`config.mk`:
```
export PLATFORM = asap7
export DESIGN_NAME = vgalcd_fetch
export DESIGN_NICKNAME = d
export VERILOG_FILES = /design/src/rtl/vgalcd_fetch.sv
export SDC_FILE = /design/constraint.sdc
export NUM_CORES = 2
export LEC_CHECK = 0
export ABC_CLOCK_PERIOD_IN_PS = 3730
export BUFFER_PORTS_ARGS = -buffer_cell BUFx2_ASAP7_75t_R
export CORE_UTILIZATION = 45
export CORNER = WC
export DETAILED_ROUTE_END_ITERATION = 16
export PLACE_DENSITY = 0.69
export SKIP_CTS_REPAIR_TIMING = 1
export SLEW_MARGIN = 20
export SYNTH_ARGS = -nofsm -noshare
export SYNTH_HDL_FRONTEND = slang
export SYNTH_SLANG_ARGS = --single-unit
```
`constraint.sdc`:
```
# times in ps, capacitances in fF
create_clock -name clk_i -period 3730 [get_ports clk_i]
set_input_delay 373 -clock clk_i [delete_from_list [all_inputs] [get_ports clk_i]]
set_output_delay 373 -clock clk_i [all_outputs]
set_load 1 [all_outputs]
```
`src/rtl/vgalcd_fetch.sv`:
```
// vgalcd_fetch -- framebuffer fetch stage feeding the vgalcd core pixel port.
//
// Reads the framebuffer as a stream of single-beat 64-bit words starting at
// base_addr_i and buffers them in a first-word-fall-through FIFO. Each word
// carries four 16bpp pixels, with pixel0 in [15:0]. Fetching restarts from
// the base on every frame_start_i pulse. Data still in flight from the
// previous frame is discarded when it returns.
//
// Ports
//   clk_i, rst_n_i        clock, asynchronous active-low reset
//   en_i                  fetch enable; low flushes everything and idles
//   base_addr_i           framebuffer base address, 8-byte aligned
//   hvlen_i, vvlen_i      active pixels per line / active lines per frame
//   frame_start_i         one-cycle restart pulse (core vend_o)
//   mem_req_o/addr_o      read request and address (held until granted)
//   mem_gnt_i             request accepted
//   mem_rvalid_i/rdata_i  in-order read data, one beat per grant
//   pixel_valid_o/ready_i/data_o  FWFT pixel word handshake
//   level_o               FIFO occupancy
//   underflow_o           sticky underflow flag (optional feature)
//
// Build option
//   VGALCD_FETCH_UNDERFLOW_EN  enables underflow_o and the 16-bit saturating
//                              event counter s_ufl_cnt_q. When undefined,
//                              underflow_o is tied to 0.

`ifndef VGALCD_VB_WIDTH
`define VGALCD_VB_WIDTH 16
`endif

module vgalcd_fetch #(
   parameter int FIFO_DEPTH = 16,
   parameter int ADDR_WIDTH = 32
) (
   input  logic                            clk_i,
   input  logic                            rst_n_i,
   input  logic                            en_i,
   input  logic [ADDR_WIDTH-1:0]           base_addr_i,
   input  logic [`VGALCD_VB_WIDTH-1:0]     hvlen_i,
   input  logic [`VGALCD_VB_WIDTH-1:0]     vvlen_i,
   input  logic                            frame_start_i,
   output logic                            mem_req_o,
   output logic [ADDR_WIDTH-1:0]           mem_addr_o,
   input  logic                            mem_gnt_i,
   input  logic                            mem_rvalid_i,
   input  logic [63:0]                     mem_rdata_i,
   output logic                            pixel_valid_o,
   input  logic                            pixel_ready_i,
   output logic [63:0]                     pixel_data_o,
   output logic [$clog2(FIFO_DEPTH):0]     level_o,
   output logic                            underflow_o
);

   localparam int PW = $clog2(FIFO_DEPTH);
   localparam int LW = PW + 1;

   localparam logic [1:0] S_IDLE  = 2'd0;
   localparam logic [1:0] S_FETCH = 2'd1;
   localparam logic [1:0] S_DONE  = 2'd2;

   logic [1:0]            r_state;
   logic [31:0]           r_frame_words;
   logic [31:0]           r_issued;
   logic [ADDR_WIDTH-1:0] r_addr;
   logic [LW-1:0]         r_out;      // all beats in flight, including ones to drop
   logic [LW-1:0]         r_drop;     // beats still to be discarded on return
   logic [63:0]           r_fifo [FIFO_DEPTH];
   logic [LW-1:0]         r_wptr;
   logic [LW-1:0]         r_rptr;

   logic                  w_restart;
   logic                  w_flush;
   logic [LW-1:0]         w_level;
   logic                  w_credit;
   logic                  w_req;
   logic                  w_grant;
   logic [LW-1:0]         w_out_nxt;
   logic                  w_wr;
   logic                  w_rd;
   logic                  w_valid;
   logic [31:0]           w_prod;

   assign w_restart = frame_start_i & en_i;
   assign w_flush   = w_restart | ~en_i;
   assign w_level   = r_wptr - r_rptr;
   assign w_prod    = 32'(hvlen_i) * 32'(vvlen_i);

   // Credit is built from registered state only, so pixel_ready_i never
   // reaches mem_req_o combinationally. Counting every in-flight beat
   // (dropped or not) keeps the FIFO from ever overflowing.
   assign w_credit  = ({1'b0, w_level} + {1'b0, r_out}) < (LW+1)'(FIFO_DEPTH);
   assign w_req     = (r_state == S_FETCH) && (r_issued < r_frame_words) && w_credit;
   assign w_grant   = w_req & mem_gnt_i;
   assign w_out_nxt = r_out + LW'(w_grant) - LW'(mem_rvalid_i);

   assign w_valid   = (w_level != '0) && (r_drop == '0);
   assign w_rd      = w_valid & pixel_ready_i;
   assign w_wr      = mem_rvalid_i && (r_drop == '0) && !w_flush;

   assign mem_req_o     = w_req;
   assign mem_addr_o    = r_addr;
   assign pixel_valid_o = w_valid;
   assign pixel_data_o  = r_fifo[r_rptr[PW-1:0]];
   assign level_o       = w_level;

   always_ff @(posedge clk_i or negedge rst_n_i) begin
      if (!rst_n_i) begin
         r_state       <= S_IDLE;
         r_frame_words <= '0;
         r_issued      <= '0;
         r_addr        <= '0;
         r_out         <= '0;
         r_drop        <= '0;
         r_wptr        <= '0;
         r_rptr        <= '0;
         for (int i = 0; i < FIFO_DEPTH; i++) r_fifo[i] <= '0;
      end else begin
         if (!en_i)
            r_state <= S_IDLE;
         else if (w_restart)
            r_state <= S_FETCH;
         else if ((r_state == S_FETCH) && (r_issued >= r_frame_words))
            r_state <= S_DONE;

         if (w_restart) begin
            r_frame_words <= w_prod >> 2;
            r_issued      <= '0;
            r_addr        <= base_addr_i;
         end else if (w_grant) begin
            r_issued      <= r_issued + 32'd1;
            r_addr        <= r_addr + ADDR_WIDTH'(8);
         end

         r_out <= w_out_nxt;

         // On a flush everything still in flight (including a grant taken
         // this very cycle) belongs to the abandoned frame.
         if (w_flush)
            r_drop <= w_out_nxt;
         else if (mem_rvalid_i && (r_drop != '0))
            r_drop <= r_drop - LW'(1);

         if (w_flush) begin
            r_wptr <= '0;
            r_rptr <= '0;
         end else begin
            if (w_wr) begin
               r_fifo[r_wptr[PW-1:0]] <= mem_rdata_i;
               r_wptr <= r_wptr + LW'(1);
            end
            if (w_rd) r_rptr <= r_rptr + LW'(1);
         end
      end
   end

`ifdef VGALCD_FETCH_UNDERFLOW_EN
   logic        r_ufl;
   logic [15:0] s_ufl_cnt_q;
   logic        w_ufl_evt;

   // Core wants a word, none is available, and the frame has started fetching.
   assign w_ufl_evt = pixel_ready_i && !w_valid && (r_state == S_FETCH) && (r_issued != '0);

   always_ff @(posedge clk_i or negedge rst_n_i) begin
      if (!rst_n_i) begin
         r_ufl       <= 1'b0;
         s_ufl_cnt_q <= '0;
      end else begin
         if (w_flush)
            r_ufl <= 1'b0;
         else if (w_ufl_evt)
            r_ufl <= 1'b1;
         if (w_ufl_evt && (s_ufl_cnt_q != 16'hFFFF))
            s_ufl_cnt_q <= s_ufl_cnt_q + 16'd1;
      end
   end

   assign underflow_o = r_ufl;
`else
   assign underflow_o = 1'b0;
`endif

endmodule

```
==> metrics.md <==
| Metric | Value |
|---|---|
| Status | finished, final reports clean |
| IO buf count | between 200 and 250 |
| Hold Path Class | flop to flop |
| Final hold vios | 0 |
| Number of synthesized register bits | between 1000 and 1500 |
| Yosys warns | 1 |
| Syn Inst Count | 7315 |
| Max VDD drop | 1.244 mV |
| Register area share after synthesis | 43.59% |
| Type of origin of the critical path | input pin |
| Worst-Margin Slew | 253.6 ps |
| Worst Setup End Kind | flop |
| CP Max Fanout | 26 |
| Synth Cell Area | 991.4 µm² |
| Final worst setup slack | 2034 ps |
| CTS Buffer Depth | 3 |
| Worst path required time | 3820 ps |
| Final worst path period share | between 40% and 50% |
| Fin nets | 8608 |
| Die width | 48.94 µm |
| WP data arrival | 1786 ps |
| Core footprint | 2189 µm² |
| CTS Sinks | 1140 |
| TNS Setup | 0 ps |
| Final Skew | 12.98 ps |
| Most numerous cell on the critical path | FAx1 |
| Reg clk slew, reported paths | about 21 ps |
| Min Clock Period, post-route | between 1500 and 2000 ps |
| Share of layout cells above drive strength 1 | 21.52% |
| Total power | 0.0009883 W |
| Slowest-stage cell, CP | FAx1 |
| Vias in the first global route | 61440 |
| Power Density | around 920 nW/µm² |
| DR iter-0 viols | 1705 |
| Post-Route WL | 22040 µm |
| DRC viols | 0 |
| H-Tree Depth | 3 |
| Leak | around 12000 nW |
| Max-Cap Viols | 0 |
| Final setup vio count | 0 |
| Cell variety after synth | 42 |
| Setup WS pre-CTS | 1906 ps |
| Detailed Routing Iterations Pass 1 | 5 |
| M3 WL post-DR | 11030 µm |
| Avg WL per Cell | approximately 2.5 µm |
| Routed via count | between 60000 and 70000 |
| HPWL after DPL | 13390 µm |
| N_diodes | 0 |
| Total gr overflow | 0 |
| Num CTS Buffers | 67 |
| Starting Density | between 40% and 50% |
| Critical path type | input pin to flop |
| Max Slew Vio Count | 0 |
| Synthesis-to-finish area growth | 8.710% |
| I/O pins | between 200 and 250 |
| Row count | 173 |
| FILL cells | 10840 |
| Gpl congestion | 0.5642 |
| Path depth of the worst reg2reg path | 18 |
| M2 WL | 7910 µm |
| Vias/cell | 7.684 |
| Die span in y | slightly below 50 µm |
| Max incr delay on CP | 141 ps |
| CTS tree | built |
| Synthesized area per cell | ~0.14 µm² |
| Ys flop type | DFFASRHQNx1 |
| Worst skew pair latency | 131 ps |
| Layout Utilization | between 40% and 50% |
| Slew headroom | 20.76% |
| Largest net degree at the start of global routing | 89 |
| Fmax | 589.5 MHz |
| CTS root buffer | BUFx16f |
| Total global-route track usage | between 10% and 20% |
| ANT nets after route | 0 |
| RSZ-0062 raised after global routing | false |
| Ys async rst share | 100.0% |
| First-pass GRT wire length | 34100 µm |
| Worst Hold Depth | 1 |
| Die Area | 2395 µm² |
| M4 WL post-DR | 2525 µm |
[cells by family after synthesis]
| kind of cell | synth area share, % |
|---|---|
| other cells | 0.008824 |
| simple gates | 20.74 |
| xor+xnor | 3.027 |
| flops | 43.59 |
| fa+ha+maj | 4.331 |
| compound gates | 20.59 |
| buf+inv | 7.709 |
[metal layers]
layer  vias to the layer above  global-route usage (%)  part of all wire, %
M1                       24030                       -                    -
M2                       38830                   26.48                   36
M3                        4144                   22.94                   50
M4                         323                   2.121                   11
M5                           2                   2.055                  2.6
M6                           0                       0                    0
M7                           -                       0                    0
[metrics by stage]
stage                     area [µm²]  hold WS (ps)  instances
after floorplan                 1041         84.70       8454
after global placement          1039         87.94       8630
after detailed placement        1040         88.34       8634
after CTS                       1076         88.42       8753
after global routing            1078         91.51       8763
final                           1078         87.67       8763
[critical path, delay by kind of cell]
family                     cells  cell delay, ps
AOI/OAI and AO/OA             12             508
xor gates and xnor gates       3             160
buffers and inverters          3             172
adders and majority gates      6             464
and+or+nand+nor                2             100
[sequential cells by signal, summed over array words and instances (netlist names)]
register and count:
r_fifo 1024, mem_addr_o 32, r_issued 32, r_frame_words 30, r_drop 5, r_out 5
r_rptr 5, r_wptr 5, r_state 2
[final timing paths]
kind	startpoint	slack [ps]	end
setup / recovery	hvlen_i[1]	2034	r_frame_words[28]
hold / removal	r_frame_words[5]	88	r_frame_words[5]
setup reg to reg	r_rptr[0]	2599	r_drop[4]
hold reg to reg	r_frame_words[5]	88	r_frame_words[5]
max in group asynchronous	rst_n_i	2936	r_fifo[31]
min in group asynchronous	rst_n_i	256	r_fifo[434]
[final cells by class]
| class | count | area, µm² | share of cell area (%) |
|---|---|---|---|
| tie cells | 1141 | 49.91 | 4.631 |
| clock buffers | 102 | 33.18 | 3.079 |
| multi-input cells | 4824 | 482.7 | 44.79 |
| well taps | 433 | 12.63 | 1.172 |
| inverters | 753 | 33.11 | 3.072 |
| flip-flops and latches | 1140 | 432.2 | 40.10 |
| repair buffers | 353 | 31.07 | 2.883 |
| clock inverters | 17 | 2.974 | 0.2760 |
[power by group]
| part | switching [W] | internal [W] |
|---|---|---|
| Clock | 0.000103 | 0.000158 |
| Combinational | 0.000199 | 0.000235 |
| Sequential | 0.0000132 | 0.000269 |
| Total | 0.000315 | 0.000662 |
[cells in the mapped netlist (3+ instances only)]
cell type	count	area (µm²)
OR5x1	13	1.516
AND4x1	26	2.654
AO221x1	9	1.312
DFFASRHQNx1	1140	432.2
NOR2x1	1014	88.70
AO21x1	1300	113.7
NAND2x1	469	41.03
NOR3x1	6	0.9623
BUFx2	594	43.30
XOR2x2	50	8.019
OA22x2	3	0.4374
NAND3x1	3	0.4811
OA222x2	3	0.5249
XNOR2x2	136	21.81
OA21x2	233	23.78
AOI21x1	44	5.132
AND3x1	137	11.98
OA211x2	364	42.46
AND5x1	7	0.8165
OR2x2	48	4.199
MAJx2	27	3.543
INVx1	753	32.94
AO22x1	9	1.181
OR4x1	19	1.939
OAI21x1	99	11.55
AOI22x1	6	0.8748
OAI22x1	4	0.5832
AOI211x1	5	0.8748
AND2x2	447	39.10
FAx1	193	39.40
OR3x1	140	12.25
[cell usage in the layout (no fill, tap or decap), types with 44 or more instances in the layout]
| cell type | n |
|---|---|
| BUFx24 | 59 |
| FAx1 | 193 |
| OA211x2 | 364 |
| BUFx2 | 273 |
| NAND2x1 | 469 |
| DFFASRHQNx1 | 1140 |
| NOR2x1 | 1014 |
| AND2x2 | 447 |
| OA21x2 | 233 |
| XNOR2x2 | 136 |
| AND3x1 | 137 |
| OAI21x1 | 99 |
| INVx1 | 749 |
| TIEHIx1 | 1140 |
| OR3x1 | 140 |
| BUFx5 | 51 |
| OR2x2 | 48 |
| XOR2x2 | 50 |
| AO21x1 | 1300 |
| AOI21x1 | 44 |
(Power assumes the default switching activity.)
